[src/rtl/axis_merge2_1.sv]
// Frame-aware 2-to-1 AXI-Stream merger: the grant is held from the first beat
// to the tlast beat of a frame, and the merged beat leaves through one output register.
module axis_merge2_1 #(
  parameter int unsigned width = 1,
  parameter bit          rr    = 1'b1
) (
  input  logic             clk,
  input  logic             rst_n,
  input  logic [width-1:0] s0_axis_tdata,
  input  logic             s0_axis_tvalid,
  input  logic             s0_axis_tlast,
  output logic             s0_axis_tready,
  input  logic [width-1:0] s1_axis_tdata,
  input  logic             s1_axis_tvalid,
  input  logic             s1_axis_tlast,
  output logic             s1_axis_tready,
  output logic [width-1:0] m_axis_tdata,
  output logic             m_axis_tvalid,
  output logic             m_axis_tlast,
  input  logic             m_axis_tready,
  output logic [1:0]       grant
);

  // Handshake: a beat moves on any port only in a cycle where both tvalid and
  // tready are 1 at the rising edge. The master holds tdata/tlast/tvalid
  // stable while tvalid=1 and tready=0. The tready of a slave port depends
  // combinationally on m_axis_tready.

  typedef enum logic [1:0] {
    IDLE  = 2'd0,
    LOCK0 = 2'd1,
    LOCK1 = 2'd2
  } state_t;

  state_t           state;
  state_t           state_next;
  logic             last_owner;   // 0: s0 finished the last frame, 1: s1 did
  logic             out_free;
  logic             accept;
  logic             accept_last;
  logic [width-1:0] accept_data;

  // The output register can take a beat when it is empty or draining this cycle.
  assign out_free = !m_axis_tvalid || m_axis_tready;

  always_comb begin
    state_next     = state;
    s0_axis_tready = 1'b0;
    s1_axis_tready = 1'b0;
    grant          = 2'b00;
    accept         = 1'b0;
    accept_data    = s0_axis_tdata;
    accept_last    = s0_axis_tlast;
    case (state)
      IDLE: begin
        if (s0_axis_tvalid && s1_axis_tvalid) begin
          state_next = (rr && !last_owner) ? LOCK1 : LOCK0;
        end else if (s0_axis_tvalid) begin
          state_next = LOCK0;
        end else if (s1_axis_tvalid) begin
          state_next = LOCK1;
        end
      end
      LOCK0: begin
        grant          = 2'b01;
        s0_axis_tready = out_free;
        accept         = s0_axis_tvalid && out_free;
        if (accept && s0_axis_tlast) state_next = IDLE;
      end
      LOCK1: begin
        grant          = 2'b10;
        s1_axis_tready = out_free;
        accept         = s1_axis_tvalid && out_free;
        accept_data    = s1_axis_tdata;
        accept_last    = s1_axis_tlast;
        if (accept && s1_axis_tlast) state_next = IDLE;
      end
      default: state_next = IDLE;
    endcase
  end

  always_ff @(posedge clk or negedge rst_n) begin
    if (!rst_n) begin
      state         <= IDLE;
      last_owner    <= 1'b1;
      m_axis_tdata  <= '0;
      m_axis_tvalid <= 1'b0;
      m_axis_tlast  <= 1'b0;
    end else begin
      state <= state_next;
      if (accept && accept_last) last_owner <= (state == LOCK1);
      // A new beat overwrites a draining one, so tvalid stays high back to back.
      if (accept) begin
        m_axis_tdata  <= accept_data;
        m_axis_tlast  <= accept_last;
        m_axis_tvalid <= 1'b1;
      end else if (m_axis_tready) begin
        m_axis_tvalid <= 1'b0;
      end
    end
  end

endmodule

[config.mk]
export PLATFORM = asap7
export DESIGN_NAME = axis_merge2_1
export DESIGN_NICKNAME = d
export VERILOG_FILES = /design/src/rtl/axis_merge2_1.sv
export SDC_FILE = /design/constraint.sdc
export NUM_CORES = 1
export LEC_CHECK = 0
export BUFFER_PORTS_ARGS = -buffer_cell BUFx2_ASAP7_75t_R
export CORE_AREA = 1.5 1.5 5.9 6.1
export CORNER = WC
export CTS_BUF_LIST = BUFx2_ASAP7_75t_R BUFx4_ASAP7_75t_R BUFx8_ASAP7_75t_R
export DETAILED_ROUTE_END_ITERATION = 7
export DIE_AREA = 0 0 7.4 7.6
export HOLD_SLACK_MARGIN = 8.0
export SYNTH_ARGS = -nofsm -noshare
export SYNTH_HDL_FRONTEND = slang
export SYNTH_SLANG_ARGS = --single-unit
[constraint.sdc]
# times in ps, capacitances in fF
create_clock -name clk -period 790 [get_ports clk]
set_input_delay 79 -clock clk [delete_from_list [all_inputs] [get_ports clk]]
set_output_delay 79 -clock clk [all_outputs]
set_load 2 [all_outputs]
[asap7_excerpts/config.mk]
# From asap7/config.mk (excerpt)
# A value set with ?= is a default, which the design's own settings replace.
export DONT_USE_CELLS          = *x1p*_ASAP7* *xp*_ASAP7*
export DONT_USE_CELLS          += SDF* ICG*
export PLACE_DENSITY ?= 0.60
export MIN_ROUTING_LAYER       ?= M2
export MIN_CLK_ROUTING_LAYER   ?= M4
export MAX_ROUTING_LAYER       ?= M7
[asap7_excerpts/tech.lef]
# From asap7/lef/asap7_tech_1x_201209.lef (excerpt)
LAYER M2
  TYPE ROUTING ;
  DIRECTION HORIZONTAL ;
  WIDTH 0.018 ;
  PITCH 0.045 0.036 ;
END M2
LAYER M3
  TYPE ROUTING ;
  DIRECTION VERTICAL ;
  PITCH 0.036 ;
  WIDTH 0.018 ;
END M3
LAYER M4
  TYPE ROUTING ;
  DIRECTION HORIZONTAL ;
  PITCH 0.048 ;
  WIDTH 0.024 ;
END M4
LAYER M5
  TYPE ROUTING ;
  DIRECTION VERTICAL ;
  PITCH 0.048 ;
  WIDTH 0.024 ;
END M5
LAYER M6
  TYPE ROUTING ;
  DIRECTION HORIZONTAL ;
  PITCH 0.064 ;
  WIDTH 0.032 ;
END M6
LAYER M7
  TYPE ROUTING ;
  DIRECTION VERTICAL ;
  PITCH 0.064 ;
  WIDTH 0.032 ;
  TYPE ROUTING ;
  DIRECTION VERTICAL ;
END M7
# From asap7/lef/asap7sc7p5t_28_R_1x_220121a.lef (excerpt)
SITE asap7sc7p5t
  CLASS CORE ;
  SIZE 0.054 BY 0.270 ;
END asap7sc7p5t
[asap7_excerpts/setRC.tcl]
# From asap7/setRC.tcl (excerpt)
# Resistance in kohm and capacitance in fF, per um of wire. Final timing uses extracted values instead.
set_layer_rc -layer M2 -resistance 4.62311E-02 -capacitance 1.84542E-01
set_layer_rc -layer M3 -resistance 3.63251E-02 -capacitance 1.53955E-01
set_layer_rc -layer M4 -resistance 2.03083E-02 -capacitance 1.89434E-01
set_layer_rc -layer M5 -resistance 1.93005E-02 -capacitance 1.71593E-01
set_layer_rc -layer M6 -resistance 1.18619E-02 -capacitance 1.76146E-01
set_layer_rc -layer M7 -resistance 1.25311E-02 -capacitance 1.47030E-01
set_wire_rc -signal -resistance 3.23151E-02 -capacitance 1.73323E-01
set_wire_rc -clock -resistance 5.13971E-02 -capacitance 1.44549E-01
[asap7_excerpts/cells.lib]
/* An excerpt, not the whole library; the values are those that the flow read. It holds, for a
   selection of cell families, the type with the most total area after synthesis of run 1. Some
   cells of the worst setup path after layout of run 1 are included. Some of that path's arcs have
   their delay table, in full. Further tables are examples, with their first few index points only.
   All files have the units and conditions of the first. Other cells, attributes and tables are
   omitted. */
/* asap7/lib/NLDM/asap7sc7p5t_AO_RVT_SS_nldm_211120.lib.gz */
library (asap7sc7p5t_AO_RVT_SS_nldm_211120) {
  delay_model : table_lookup;
  capacitive_load_unit (1,ff);
  leakage_power_unit : "1pW";
  time_unit : "1ps";
  voltage_unit : "1V";
  nom_temperature : 100;
  nom_voltage : 0.63;
  operating_conditions (PVT_0P63V_100C) {
    process : 1;
    temperature : 100;
    voltage : 0.63;
  }
  cell (AO221x2_ASAP7_75t_R) {
    area : 0.16038;
    leakage_power () {
      value : 2148.93;
    }
    pin (Y) {
      direction : output;
      function : "(A1 * A2) + (B1 * B2) + (C)";
      max_capacitance : 92.16;
    }
    pin (A1) {
      direction : input;
      capacitance : 0.436488;
    }
    pin (A2) {
      direction : input;
      capacitance : 0.404571;
    }
    pin (B1) {
      direction : input;
      capacitance : 0.483565;
    }
    pin (B2) {
      direction : input;
      capacitance : 0.450588;
    }
    pin (C) {
      direction : input;
      capacitance : 0.447812;
    }
  }
}
/* asap7/lib/NLDM/asap7sc7p5t_INVBUF_RVT_SS_nldm_220122.lib.gz */
library (asap7sc7p5t_INVBUF_RVT_SS_nldm_211120) {
  lu_table_template (delay_template_7x7_x1) {
    variable_1 : input_net_transition;
    variable_2 : total_output_net_capacitance;
  }
  cell (BUFx2_ASAP7_75t_R) {
    area : 0.0729;
    pin (Y) {
      direction : output;
      function : "A";
      max_capacitance : 92.16;
      timing () {
        related_pin : "A";
        timing_sense : positive_unate;
        timing_type : combinational;
        cell_rise (delay_template_7x7_x1) {
          index_1 ("5, 10, 20, 40, 80, 160, 320");
          index_2 ("1.44, 2.88, 5.76, 11.52, 23.04, 46.08, 92.16");
          values ( \
            "24.4071, 29.7048, 39.3654, 58.0474, 95.0163, 168.819, 316.285", \
            "26.3042, 31.6256, 41.1868, 59.9505, 96.839, 170.67, 318.201", \
            "29.897, 35.1704, 44.8399, 63.53, 100.531, 174.337, 321.807", \
            "36.702, 41.9959, 51.6744, 70.2806, 107.291, 181.112, 328.579", \
            "46.8935, 52.3365, 62.1418, 80.8792, 117.768, 191.583, 339.081", \
            "60.9308, 66.7068, 76.5867, 95.437, 132.318, 205.994, 353.48", \
            "79.8397, 86.3696, 96.8407, 115.442, 152.355, 226.391, 373.977" \
          );
        }
      }
    }
    pin (A) {
      direction : input;
      capacitance : 0.5065;
    }
  }
  cell (INVx1_ASAP7_75t_R) {
    area : 0.04374;
    leakage_power () {
      value : 707.158;
    }
    pin (Y) {
      direction : output;
      function : "!A";
      max_capacitance : 46.08;
    }
    pin (A) {
      direction : input;
      capacitance : 0.578766;
    }
  }
  cell (INVx5_ASAP7_75t_R) {
    area : 0.10206;
    pin (Y) {
      direction : output;
      function : "!A";
      max_capacitance : 184.32;
      timing () {
        related_pin : "A";
        timing_sense : negative_unate;
        timing_type : combinational;
        cell_rise (delay_template_7x7_x1) {
          index_1 ("5, 10, 20, 40, 80, 160, 320");
          index_2 ("2.88, 5.76, 11.52, 23.04, 46.08, 92.16, 184.32");
          values ( \
            "8.48617, 12.2822, 19.7657, 34.6214, 64.2937, 123.597, 242.201", \
            "10.3228, 14.1509, 21.6725, 36.5562, 66.137, 125.466, 244.05", \
            "13.4587, 17.7258, 25.2157, 40.1894, 69.843, 129.059, 247.529", \
            "17.801, 23.7823, 32.7771, 47.6376, 77.2827, 136.325, 254.729", \
            "23.2695, 31.507, 44.2359, 62.6353, 92.5833, 151.571, 269.8", \
            "30.2474, 41.8198, 59.3454, 85.1496, 122.297, 182.295, 300.25", \
            "38.8536, 54.6634, 78.8893, 114.797, 166.314, 241.941, 361.648" \
          );
        }
      }
    }
    pin (A) {
      direction : input;
      capacitance : 2.69779;
    }
  }
}
/* asap7/lib/NLDM/asap7sc7p5t_OA_RVT_SS_nldm_211120.lib.gz */
library (asap7sc7p5t_OA_RVT_SS_nldm_211120) {
  power_lut_template (power_template_7x7_x1) {
    variable_1 : input_transition_time;
    variable_2 : total_output_net_capacitance;
  }
  cell (OA21x2_ASAP7_75t_R) {
    area : 0.10206;
    leakage_power () {
      value : 2495.68;
    }
    pin (Y) {
      direction : output;
      function : "(A1 * B) + (A2 * B)";
      max_capacitance : 92.16;
      internal_power () {
        related_pin : "B";
        when : "(!A1 * A2)";
        rise_power (power_template_7x7_x1) {
          index_1 ("5, 10");
          index_2 ("1.44, 2.88");
          values ( \
            "0.137654, 0.143701", \
            "0.135728, 0.141562" \
          );
        }
      }
    }
    pin (A1) {
      direction : input;
      capacitance : 0.513005;
    }
    pin (A2) {
      direction : input;
      capacitance : 0.542924;
    }
    pin (B) {
      direction : input;
      capacitance : 0.531608;
    }
  }
}
/* asap7/lib/NLDM/asap7sc7p5t_SEQ_RVT_SS_nldm_220123.lib */
library (asap7sc7p5t_SEQ_RVT_SS_nldm_220123) {
  power_lut_template (passive_power_template_7x1) {
    variable_1 : input_transition_time;
  }
  cell (DFFASRHQNx1_ASAP7_75t_R) {
    area : 0.37908;
    leakage_power () {
      value : 4004.39;
    }
    pin (QN) {
      direction : output;
      function : "IQN";
      max_capacitance : 46.08;
    }
    pin (CLK) {
      direction : input;
      capacitance : 0.433982;
      internal_power () {
        when : "(!D * !RESETN * !SETN * !QN)";
        rise_power (passive_power_template_7x1) {
          index_1 ("5, 10, 20");
          values ( \
            "0.212268, 0.210696, 0.208206" \
          );
        }
      }
    }
    pin (D) {
      direction : input;
      capacitance : 0.527811;
    }
    pin (RESETN) {
      direction : input;
      capacitance : 0.704025;
    }
    pin (SETN) {
      direction : input;
      capacitance : 1.02641;
    }
    ff (IQN,IQNN) {
      clear : "!SETN";
      clocked_on : "CLK";
      next_state : "!D";
      preset : "!RESETN";
    }
  }
}
/* asap7/lib/NLDM/asap7sc7p5t_SIMPLE_RVT_SS_nldm_211120.lib.gz */
library (asap7sc7p5t_SIMPLE_RVT_SS_nldm_211120) {
  lu_table_template (delay_template_7x7_x1) {
    variable_1 : input_net_transition;
    variable_2 : total_output_net_capacitance;
  }
  cell (AND3x1_ASAP7_75t_R) {
    area : 0.08748;
    pin (Y) {
      direction : output;
      function : "(A * B * C)";
      max_capacitance : 46.08;
      timing () {
        related_pin : "B";
        timing_sense : positive_unate;
        timing_type : combinational;
        cell_rise (delay_template_7x7_x1) {
          index_1 ("5, 10, 20, 40, 80, 160, 320");
          index_2 ("0.72, 1.44, 2.88, 5.76, 11.52, 23.04, 46.08");
          values ( \
            "33.6569, 39.564, 49.8215, 68.7837, 105.788, 179.452, 326.543", \
            "34.9345, 40.8306, 51.0762, 70.0418, 107.052, 180.686, 327.81", \
            "37.3614, 43.2361, 53.491, 72.458, 109.476, 183.121, 330.244", \
            "42.0792, 47.922, 58.1606, 77.1528, 114.174, 187.835, 334.959", \
            "49.7232, 55.8127, 66.2877, 85.4191, 122.484, 196.174, 343.306", \
            "61.1258, 67.4347, 78.0918, 97.4716, 134.817, 208.641, 355.692", \
            "77.8002, 84.6738, 95.8631, 115.464, 152.936, 227.205, 374.672" \
          );
        }
      }
    }
    pin (A) {
      direction : input;
      capacitance : 0.548668;
    }
    pin (B) {
      direction : input;
      capacitance : 0.511133;
    }
    pin (C) {
      direction : input;
      capacitance : 0.510343;
    }
  }
  cell (OR3x1_ASAP7_75t_R) {
    area : 0.08748;
    leakage_power () {
      value : 1201.74;
    }
    pin (Y) {
      direction : output;
      function : "(A) + (B) + (C)";
      max_capacitance : 46.08;
    }
    pin (A) {
      direction : input;
      capacitance : 0.549179;
    }
    pin (B) {
      direction : input;
      capacitance : 0.510903;
    }
    pin (C) {
      direction : input;
      capacitance : 0.511424;
    }
  }
}
The excerpt's cells in the synthesized netlist of run 1
Instances and area
  DFFASRHQNx1: count 6, area of all instances 2.274 um^2
  OA21x2: count 4, area of all instances 0.408 um^2
  INVx1: count 8, area of all instances 0.350 um^2
  OR3x1: count 4, area of all instances 0.350 um^2
  AO221x2: count 2, area of all instances 0.321 um^2
  AND3x1: count 3, area of all instances 0.262 um^2
  INVx5: count 1, area of all instances 0.102 um^2
  BUFx2: count 1, area of all instances 0.073 um^2
  other types (14): count 20, area of all instances 2.231 um^2
  all cells: count 49, area of all instances 6.371 um^2

Slew, load and delay along the final worst setup path of run 1
Loads are pin plus wire capacitance. Wire resistance can move a delay away from a plain table lookup.
Start of the path
  path type: register to output
  clock arrival at the launching flip-flop: 53.8 ps
Arc by arc
  DFFASRHQNx1: arc CLK to QN, edges rise to fall, wire delay to the input 0.0 ps, input slew 21.3 ps, fanout 9, output load 8.48 fF, cell delay 144.9 ps
  INVx5: arc A to Y, edges fall to rise, wire delay to the input 2.0 ps, input slew 118.2 ps, fanout 6, output load 3.45 fF, cell delay 28.5 ps
  AND3x1: arc B to Y, edges rise to rise, wire delay to the input 0.2 ps, input slew 36.8 ps, fanout 1, output load 0.66 fF, cell delay 40.8 ps
  BUFx2: arc A to Y, edges rise to rise, wire delay to the input 0.1 ps, input slew 21.7 ps, fanout 1, output load 2.26 fF, cell delay 33.4 ps
End of the path
  data arrival time: 303.8 ps
  required time: 711.0 ps
  setup slack: 407.2 ps

==> flow_metrics.py, run 1 <==
metrics = {
    "status": {
        "run_status": "finished, final reports clean",
    },
    "global_route": {
        "global_route.overflow_total": 0,
        "grt_max_degree": 10,
        "grt_pass1_wl_um": 214,
        "grtUsageTotal_pct": 3.20,
        "number_of_global_route_vias_before_repair": 472,
    },
    "setup_path": {
        "reg2reg_to": "m_axis_tvalid$_DFFE_PN0P_",
        "worstPathRequired_ps": 711,
        "critical_path.cell_chain": "INVx5 -> AND3x1 -> BUFx2",
        "critical_path.startpoint_type": "flip-flop",
        "setup_slack_reg_to_reg_ps": 445,
        "worst_setup_path_endpoint": "s0_axis_tready",
        "path_buf_inv": 2,
        "wp_data_arrival_ps": 304,
        "crit_path_start": "state[0]$_DFFE_PN0P_",
        "class_of_the_most_critical_setup_path": "flip-flop to primary output",
        "critical_path.slowest_cell": "DFFASRHQNx1",
        "worstPathMaxFanout": 9,
        "cp_slowest_stage_delay_ps": 145,
        "reg2regPathDepth": 4,
        "setup.worst_path.end_class": "primary output",
        "cp_top_family": "flip-flops",
        "worst_r2r_startpoint": "state[0]$_DFFE_PN0P_",
        "crit_cells": 3,
    },
    "synth": {
        "xor_xnor_cell_area_share_of_the_yosys_netlist_pct": 0,
        "synth-seq-cells": 6,
        "post-synth-top-count-cell": "INVx1",
        "synth_compound_area_share_pct": 22.9,
        "synth.area.top_cells": "DFFASRHQNx1 36%, OA21x2 6.4%, INVx1 5.5%",
        "synthesis.area_um2": 6.37,
        "synth_simple_gate_area_share_pct": 22.7,
        "post_synth_most_frequent_cells": "8 x INVx1, 6 x DFFASRHQNx1, 4 x OA21x2, 4 x OR3x1",
        "yosysUniqueCellTypes": 22,
        "synth_flop_cell": "DFFASRHQNx1",
        "synth_largest_type_area_fraction_pct": 35.7,
        "syn-instance-count": 49,
        "yosysSeqAreaShare_pct": 35.7,
        "synthArstFlopShare_pct": 100,
        "synth.yosys.warnings": 1,
        "main_combinational_cell_family_by_area_after_synthesis": "compound AO/OA/AOI/OAI gates",
        "cell_type_contributing_the_most_total_cell_area_after_synthesis": "DFFASRHQNx1",
        "syn_area_per_cell_um2": 0.130,
        "synth_adder_area_share_pct": 0,
    },
    "clock_tree": {
        "clkTransAtPathRegs_ps": 21,
        "cts_max_path_buffers": 2,
        "level_count_of_the_clock_h_tree": 1,
        "holdBufCountCts": 0,
        "tritoncts": "built",
        "tritoncts_num_sinks": 6,
        "cts_root_buf": "BUFx2",
        "post_cts_resized": 0,
        "cts_setup_buffers": 0,
        "worstSkewPairLatency_ps": 54,
        "cts_buffers": 3,
    },
    "die": {
        "floorplan.initialDensity_pct": 33.7,
        "core_area_um2": 18.9,
        "design.die.area_um2": 56.2,
        "std_cell_rows": 16,
        "die_wd_um": 7.40,
        "dieHeight_um": 7.60,
        "boundaryPins": 16,
    },
    "routing": {
        "dr.first_iter.drc_count": 4,
        "post-route-drc-count": 0,
        "route.vias.total": 476,
        "postRouteWirelength_um": 128,
        "wl_per_cell_um": 1.28,
        "detail_route.vias_per_cell": 4.76,
        "postRouteAntennaNets": 0,
        "drt_pre_antenna_iters": 2,
    },
    "cells_and_area": {
        "fillers": 110,
        "antenna_cells": 0,
        "design.final.nets": 79,
        "area.growth.synth_to_final_pct": 28.8,
        "post_route_cells_drive_above_1_share_pct": 48.5,
    },
    "hold_path": {
        "hp-class": "input port to async pin",
    },
    "timing": {
        "rsz0062_at_grt": "false",
        "final.setup_skew_ps": 4.39,
        "final-setup-viol-count": 0,
        "timing.final.hold_violations": 0,
        "min_period_ps": 383,
        "max_slew_margin_pct": 55.2,
        "fin_setup_tns_ps": 0,
        "layout_setup_ws_ps": 407,
        "max_slew.worst_pin.slew_ps": 143,
        "fmaxAchievable_mhz": 2610,
        "finalCritPeriodShare_pct": 48.4,
        "timing.final.max_slew_violations": 0,
    },
    "pwr": {
        "ir_drop_mv": 1.15,
        "pwr_density_cell_nw_per_um2": 5570,
        "p_leak_nw": 78.9,
    },
    "place": {
        "portBuffers": 15,
        "pre_cts_ws_ps": 451,
        "detailed_place_hpwl_um": 106,
        "finalWeightedCongestion": 0.479,
    },
    "job": {
        "timing.max_cap.violations": 0,
    },
}
## report_power, final
group,internal (mW),total [mW],switching (mW)
Combinational,0.0139,0.0247,0.0107
Sequential,0.0115,0.0155,0.00396
Clock,0.00299,0.00552,0.00252
Total,0.0284,0.0457,0.0172
## worst register-to-register path: stages, from the launching register on
cell,delay [ps]
DFFASRHQNx1,143
INVx5,31
OR3x1,59
AOI21x1,33
OR2x4,46
## state kept, by name, summed over array words and instances (netlist names)
register,flops
state,2
last_owner,1
m_axis_tlast,1
m_axis_tdata,1
m_axis_tvalid,1
## kinds of logic (layout without fill, tap and decap cells)
| family | count (synthesis) | after routing |
|---|---|---|
| AO/OA/AOI/OAI | 13 | 13 |
| buffers and inverters | 14 | 28 |
| flip-flops | 6 | 6 |
| other | 1 | 6 |
| AND/OR/NAND/NOR | 15 | 15 |
## worst min-delay path by stage
stage	from	endpoint	cells after the start
after detailed placement	rst_n	m_axis_tlast$_DFFE_PN0P_	1
final	rst_n	state[1]$_DFFE_PN0P_	1
after global placement	rst_n	m_axis_tlast$_DFFE_PN0P_	1
after floorplan	rst_n	last_owner$_DFFE_PN1P_	0
after global routing	rst_n	state[1]$_DFFE_PN0P_	1
after CTS	rst_n	state[1]$_DFFE_PN0P_	1
## layer usage
metal	vias to the layer above	track usage, %	wire length, µm
M7	-	0	0
M6	0	0	0
M5	0	2.97	9
M4	7	2.41	19
M3	40	4.47	47
M2	233	6.46	51
M1	196	-	-
## stage by stage
step	area, µm²	util, %	hold WS (ps)	instances	total power [mW]
4_1_cts	8.21	43.4	20.1	100	0.0462
6_report	8.21	43.4	19.6	100	0.0457
2_1_floorplan	6.59	-	36.2	54	0.0391
3_5_place_dp	7.99	42.3	78.5	97	0.0406
5_1_grt	8.21	43.4	18.3	100	0.0480
3_3_place_gp	7.99	42.3	78.5	97	0.0407
## cell usage in the layout (no fill, tap or decap), types with 2 or more instances in the layout
cell type / instances
DFFASRHQNx1: 6
NOR2x1: 2
AO221x2: 2
AO21x1: 3
BUFx2: 18
OA21x2: 4
OA211x2: 3
INVx1: 8
OR3x1: 4
AND3x1: 3
TIEHIx1: 6
## final cells by class
| cell class | instances | area (µm²) | area share, % |
|---|---|---|---|
| Multi-Input combinational cell | 28 | 2.90 | 35.3 |
| Sequential cell | 6 | 2.27 | 27.7 |
| Timing Repair Buffer | 15 | 1.09 | 13.3 |
| Tap cell | 32 | 0.933 | 11.4 |
| Inverter | 10 | 0.525 | 6.39 |
| Tie cell | 6 | 0.262 | 3.20 |
| Clock buffer | 3 | 0.219 | 2.66 |
(Power assumes the default switching activity.)
==> run 2: changes to the inputs <==
Clock period 790 ps to 320 ps, I/O delays scaled along.
==> run 2 against run 1 <==
Effect of this change: clock power rose by 140%; sequential power up 130%; utilization up 3.2 points; flip-flop and latch count stayed put; critical path type unchanged; largest cell class unchanged; count of clock-buffer cells in the layout unchanged; total power rose to 2.7 times the previous value; register-to-register slack got worse by 440 ps; hold slack about the same; routed wire length is 4.7% higher; clock skew is 0.97 ps lower.
==> flow_metrics.py, run 2 (synthesis results as in run 1) <==
metrics = {
    "clock_tree": {
        "worstSkewPairLatency_ps": 52,
        "cts_root_buf": "BUFx2",
        "level_count_of_the_clock_h_tree": 1,
        "cts_max_path_buffers": 2,
        "tritoncts": "built",
        "clkTransAtPathRegs_ps": 20,
        "cts_buffers": 3,
        "tritoncts_num_sinks": 6,
    },
    "global_route": {
        "global_route.overflow_total": 0,
        "grtUsageTotal_pct": 3.35,
        "grt_max_degree": 8,
        "number_of_global_route_vias_before_repair": 494,
        "grt_pass1_wl_um": 233,
    },
    "job": {
        "timing.max_cap.violations": 0,
    },
    "cells_and_area": {
        "design.final.nets": 86,
        "layout_common_cells": "20 x BUFx2, 8 x INVx1, 6 x DFFASRHQNx1, 6 x TIEHIx1",
        "commonest_non_fill_non_tap_cell_in_the_layout": "BUFx2",
        "seq_area_um2": 2.27,
        "post_route_cells_drive_above_1_share_pct": 53.3,
        "postLayoutCellArea_um2": 8.82,
        "fillers": 121,
        "largest_reg_flops": 2,
        "area.growth.synth_to_final_pct": 38.5,
        "max_flop_register": "state",
        "footprint_of_the_multi_input_gates_um2": 2.90,
        "antenna_cells": 0,
    },
    "die": {
        "floorplan.initialDensity_pct": 33.7,
        "boundaryPins": 16,
        "dieHeight_um": 7.60,
        "design.die.area_um2": 56.2,
        "die_wd_um": 7.40,
        "core_area_um2": 18.9,
        "std_cell_rows": 16,
    },
    "timing": {
        "final.setup_skew_ps": 3.42,
        "timing.final.hold_violations": 0,
        "max_slew_margin_pct": 72.3,
        "final-setup-viol-count": 0,
        "rsz0062_at_grt": "true",
        "timing.final.max_slew_violations": 0,
        "min_period_ps": 316,
        "fmaxAchievable_mhz": 3170,
        "finalCritPeriodShare_pct": 98.7,
        "fin_setup_tns_ps": 0,
        "max_slew.worst_pin.slew_ps": 88.5,
    },
    "routing": {
        "drt_pre_antenna_iters": 4,
        "wl_per_cell_um": 1.25,
        "postRouteAntennaNets": 0,
        "dr.first_iter.drc_count": 14,
        "post-route-drc-count": 0,
        "route.vias.total": 513,
        "postRouteWirelength_um": 134,
        "detail_route.vias_per_cell": 4.79,
    },
    "place": {
        "dpl-instance-area_um2": 8.21,
        "detailed_place_hpwl_um": 118,
        "finalWeightedCongestion": 0.500,
        "portBuffers": 15,
    },
    "setup_path": {
        "worstPathRequired_ps": 288,
        "critical_path.cell_chain": "BUFx3 -> AND3x1 -> BUFx3",
        "cp_top_family": "flip-flops",
        "cp_slowest_stage_delay_ps": 116,
        "path_buf_inv": 2,
        "setup.worst_path.end_class": "primary output",
        "critical_path.slowest_cell": "DFFASRHQNx1",
        "class_of_the_most_critical_setup_path": "flip-flop to primary output",
        "worstPathMaxFanout": 4,
        "wp_data_arrival_ps": 284,
        "crit_top_cell": "BUFx3",
        "critical_path.startpoint_type": "flip-flop",
    },
    "pwr": {
        "ir_drop_mv": 3.62,
        "power_switching_share_pct": 36.3,
        "seq_power_share_pct": 28.6,
        "combPwrFrac_pct": 60.4,
        "pwr_density_cell_nw_per_um2": 13800,
        "p_leak_nw": 89.7,
        "total_switching_power_mw": 0.0443,
        "share_clk_of_total_power_pct": 11.0,
        "p_int_mw": 0.0776,
    },
    "status": {
        "run_status": "finished, final reports clean",
    },
    "hold_path": {
        "hp-class": "input port to async pin",
    },
}
-- run 2: area by class of cell --
cell class	count	area share (%)
multi-input combinational	28	32.9
sequential	6	25.8
timing repair buffer	22	19.3
tap	32	10.6
inverter	10	5.95
tie	6	2.98
clock buffer	3	2.48
-- run 2: per-layer routing --
| metal | track usage (%) | routed length [µm] |
|---|---|---|
| M2 | 7.02 | 54 |
| M3 | 5.24 | 50 |
| M4 | 2.49 | 22 |
| M5 | 2.15 | 6 |
| M6 | 0 | 0 |
| M7 | 0 | 0 |
-- run 2: metrics by stage --
step | setup WS [ps] | power, mW | hold WS [ps] | utilization [%] | instances
after global routing | -4.47 | 0.128 | 20.1 | 46.7 | 107
after CTS | 1.19 | 0.120 | 20.8 | 46.0 | 106
after global placement | 20.5 | 0.104 | 31.8 | 43.4 | 100
after detailed placement | 17.7 | 0.103 | 31.8 | 43.4 | 100
after floorplan | 0.994 | 0.0958 | -10.8 | - | 54
final | 4.20 | 0.122 | 19.6 | 46.7 | 107
-- run 2: worst paths after layout --
kind                                          start                   endpoint  slack [ps]  cells after the start
setup reg to reg               state[1]$_DFFE_PN0P_     last_owner$_DFFE_PN1P_           7                      4
hold reg to reg            m_axis_tlast$_DFFE_PN0P_   m_axis_tlast$_DFFE_PN0P_         106                      2
min in group clk                      m_axis_tready  m_axis_tvalid$_DFFE_PN0P_          54                      3
hold / removal                                rst_n   m_axis_tdata$_DFFE_PN0P_          20                      3
max in group asynchronous                     rst_n     last_owner$_DFFE_PN1P_         263                      3
setup / recovery               state[0]$_DFFE_PN0P_             s1_axis_tready           4                      3
-- run 2: power groups by stage --
stage	clock [mW]	sequential, mW	combinational [mW]
global route	0.0139	0.0356	0.0779
CTS	0.0136	0.0350	0.0717
finish	0.0134	0.0349	0.0736
detailed placement	0	0.0354	0.0681
floorplan	0	0.0323	0.0635
global placement	0	0.0353	0.0682
-- run 2: worst min-delay path, stage by stage --
cell and delay, ps:
BUFx2 19, BUFx2 23, BUFx2 37
-- run 2: repair_timing --
item,4_1_cts,5_1_grt
pin swaps,0,1
hold buffers,2,0
resized for setup,3,3
endpoints found under the hold margin,6,0
setup buffers,1,1
endpoints found under the setup margin,3,6
==> run 3: changes to the inputs <==
Settings changed: CORE_AREA 1.5 1.5 5.9 6.1 to 1.5 1.5 5.6 5.8, DIE_AREA 0 0 7.4 7.6 to 0 0 7.1 7.3, GPL_TIMING_DRIVEN from default to 0, PLACE_DENSITY from default to 0.67.
==> run 3 against run 2 <==
Effect of this change: count of clock-buffer cells in the layout unchanged; setup slack improved by 0.99 ps; first-iteration DRC count decreased by 100%; global-route usage decreased by 0.22 points; routed wire length decreased by 3.0%; clock power decreased by 4%; via count increased by 5.7%; design area increased by 4.5%; register-to-register slack about the same; sequential share of layout area decreased by 1.1 points; flip-flop and latch count unchanged; total power increased by 5.6%.
==> flow_metrics.py, run 3 (synthesis results as in run 1) <==
metrics = {
    "status": {
        "run_status": "finished, final reports clean",
    },
    "setup_path": {
        "worstPathMaxFanout": 4,
        "wp_data_arrival_ps": 358,
        "worst_r2r_startpoint": "state[0]$_DFFE_PN0P_",
        "setup.worst_path.end_class": "flip-flop",
        "critical_path.startpoint_type": "flip-flop",
        "class_of_the_most_critical_setup_path": "flip-flop to flip-flop",
        "worstPathRequired_ps": 364,
        "crit_path_start": "state[0]$_DFFE_PN0P_",
    },
    "global_route": {
        "number_of_global_route_vias_before_repair": 497,
        "grt_max_degree": 7,
        "grtUsageTotal_pct": 3.13,
        "grt_pass1_wl_um": 202,
        "global_route.overflow_total": 0,
    },
    "pwr": {
        "combPwrFrac_pct": 64.7,
        "share_clk_of_total_power_pct": 10.0,
        "total_switching_power_mw": 0.0453,
        "ir_drop_mv": 3.29,
        "pwr_density_cell_nw_per_um2": 14000,
        "p_int_mw": 0.0834,
        "p_leak_nw": 101,
        "seq_power_share_pct": 25.3,
        "power_switching_share_pct": 35.2,
    },
    "clock_tree": {
        "cts_root_buf": "BUFx2",
        "tritoncts": "built",
        "cts_max_path_buffers": 2,
        "cts_buffers": 3,
        "tritoncts_num_sinks": 6,
        "level_count_of_the_clock_h_tree": 1,
        "clkTransAtPathRegs_ps": 18,
        "worstSkewPairLatency_ps": 51,
    },
    "hold_path": {
        "hp-class": "input port to async pin",
    },
    "place": {
        "dpl-instance-area_um2": 8.53,
        "portBuffers": 15,
        "pre_cts_ws_ps": -15.8,
        "finalWeightedCongestion": 0.495,
        "dp.cells": 99,
        "detailed_place_hpwl_um": 105,
    },
    "die": {
        "core_area_um2": 16.4,
        "boundaryPins": 16,
        "floorplan.initialDensity_pct": 38.8,
        "design.die.area_um2": 51.8,
        "die_wd_um": 7.10,
        "std_cell_rows": 15,
        "dieHeight_um": 7.30,
    },
    "timing": {
        "final.setup_skew_ps": 2.73,
        "finalCritPeriodShare_pct": 98.4,
        "timing.final.hold_violations": 0,
        "min_period_ps": 315,
        "timing.hold.ws_ps": 21.5,
        "layout_setup_ws_ps": 5.19,
        "max_slew_margin_pct": 80.7,
        "max_slew.worst_pin.slew_ps": 61.7,
        "timing.final.max_slew_violations": 0,
        "rsz0062_at_grt": "true",
        "final-setup-viol-count": 0,
        "fmaxAchievable_mhz": 3180,
    },
    "cells_and_area": {
        "fillers": 104,
        "fin_util_pct": 56.2,
        "postLayoutCellArea_um2": 9.21,
        "max_flop_register": "state",
        "final_cells": 108,
        "design.final.nets": 89,
        "layout_common_cells": "23 x BUFx2, 8 x INVx1, 6 x DFFASRHQNx1, 6 x TIEHIx1",
        "post_route_cells_drive_above_1_share_pct": 55.1,
        "largest_reg_flops": 2,
        "commonest_non_fill_non_tap_cell_in_the_layout": "BUFx2",
        "antenna_cells": 0,
        "area.growth.synth_to_final_pct": 44.6,
    },
    "routing": {
        "postRouteWirelength_um": 130,
        "wl_per_cell_um": 1.20,
        "postRouteAntennaNets": 0,
        "route.vias.total": 542,
        "post-route-drc-count": 0,
        "dr.first_iter.drc_count": 0,
        "drt_pre_antenna_iters": 1,
        "detail_route.vias_per_cell": 5.02,
    },
    "job": {
        "timing.max_cap.violations": 0,
    },
}
-- run 3: changes by cell type in the layout (fill, tap and decap cells not counted), sizes merged --
cell  delta
BUF      +3
-- run 3: final timing paths --
check	to	slack (ps)	cells past startpoint
min reg2reg	m_axis_tlast$_DFFE_PN0P_	106	2
min	m_axis_tvalid$_DFFE_PN0P_	21	3
max reg2reg	m_axis_tlast$_DFFE_PN0P_	5	5
min in group clk	m_axis_tvalid$_DFFE_PN0P_	57	3
max	m_axis_tlast$_DFFE_PN0P_	5	5
max in group asynchronous	last_owner$_DFFE_PN1P_	261	3
-- run 3: power by group through the flow --
stage / Clock [mW] / Sequential (mW) / Combinational (mW)
detailed placement: 0 / 0.0330 / 0.0794
global route: 0.0132 / 0.0330 / 0.0869
global placement: 0 / 0.0328 / 0.0793
CTS: 0.0130 / 0.0327 / 0.0839
finish: 0.0129 / 0.0326 / 0.0832
floorplan: 0 / 0.0323 / 0.0635
-- run 3: layer usage --
metal / wire, µm / GRT usage [%] / vias up
M2: 43 / 4.86 / 292
M5: 8 / 2.29 / 0
M3: 63 / 6.49 / 25
M6: 0 / 0 / 0
M7: 0 / 0 / -
M4: 15 / 1.78 / 9
M1: - / - / 216
-- run 3: layout make-up --
type / instances / area [µm²] / share of cell area [%]
tie: 6 / 0.262 / 2.85
inverter: 10 / 0.525 / 5.70
sequential: 6 / 2.27 / 24.7
tap: 30 / 0.875 / 9.49
multi-input combinational: 28 / 2.90 / 31.5
timing repair buffer: 22 / 1.71 / 18.5
clock buffer: 3 / 0.219 / 2.37
buffer: 3 / 0.452 / 4.91
-- run 3: what timing repair did --
action | in CTS | in global routing
setup buffers | 6 | 0
pin swaps | 4 | 4
hold buffers | 2 | 0
gates resized for setup | 1 | 3
gates cloned | 0 | 0
endpoints found under the hold margin | 6 | 0
endpoints found under the setup margin | 1 | 4
-- run 3: through the flow --
stage / TNS [ps] / power, mW
after floorplan: 0 / 0.0958
after global placement: -12.6 / 0.112
after detailed placement: -15.8 / 0.112
after CTS: 0 / 0.130
after global routing: -0.779 / 0.133
final: 0 / 0.129
-- run 3: worst max-delay path, stage by stage (launching register included) --
cell and delay [ps]:
DFFASRHQNx1 92, BUFx12 49, OR3x1 53, BUFx3 33, AO221x2 52, OA21x2 27
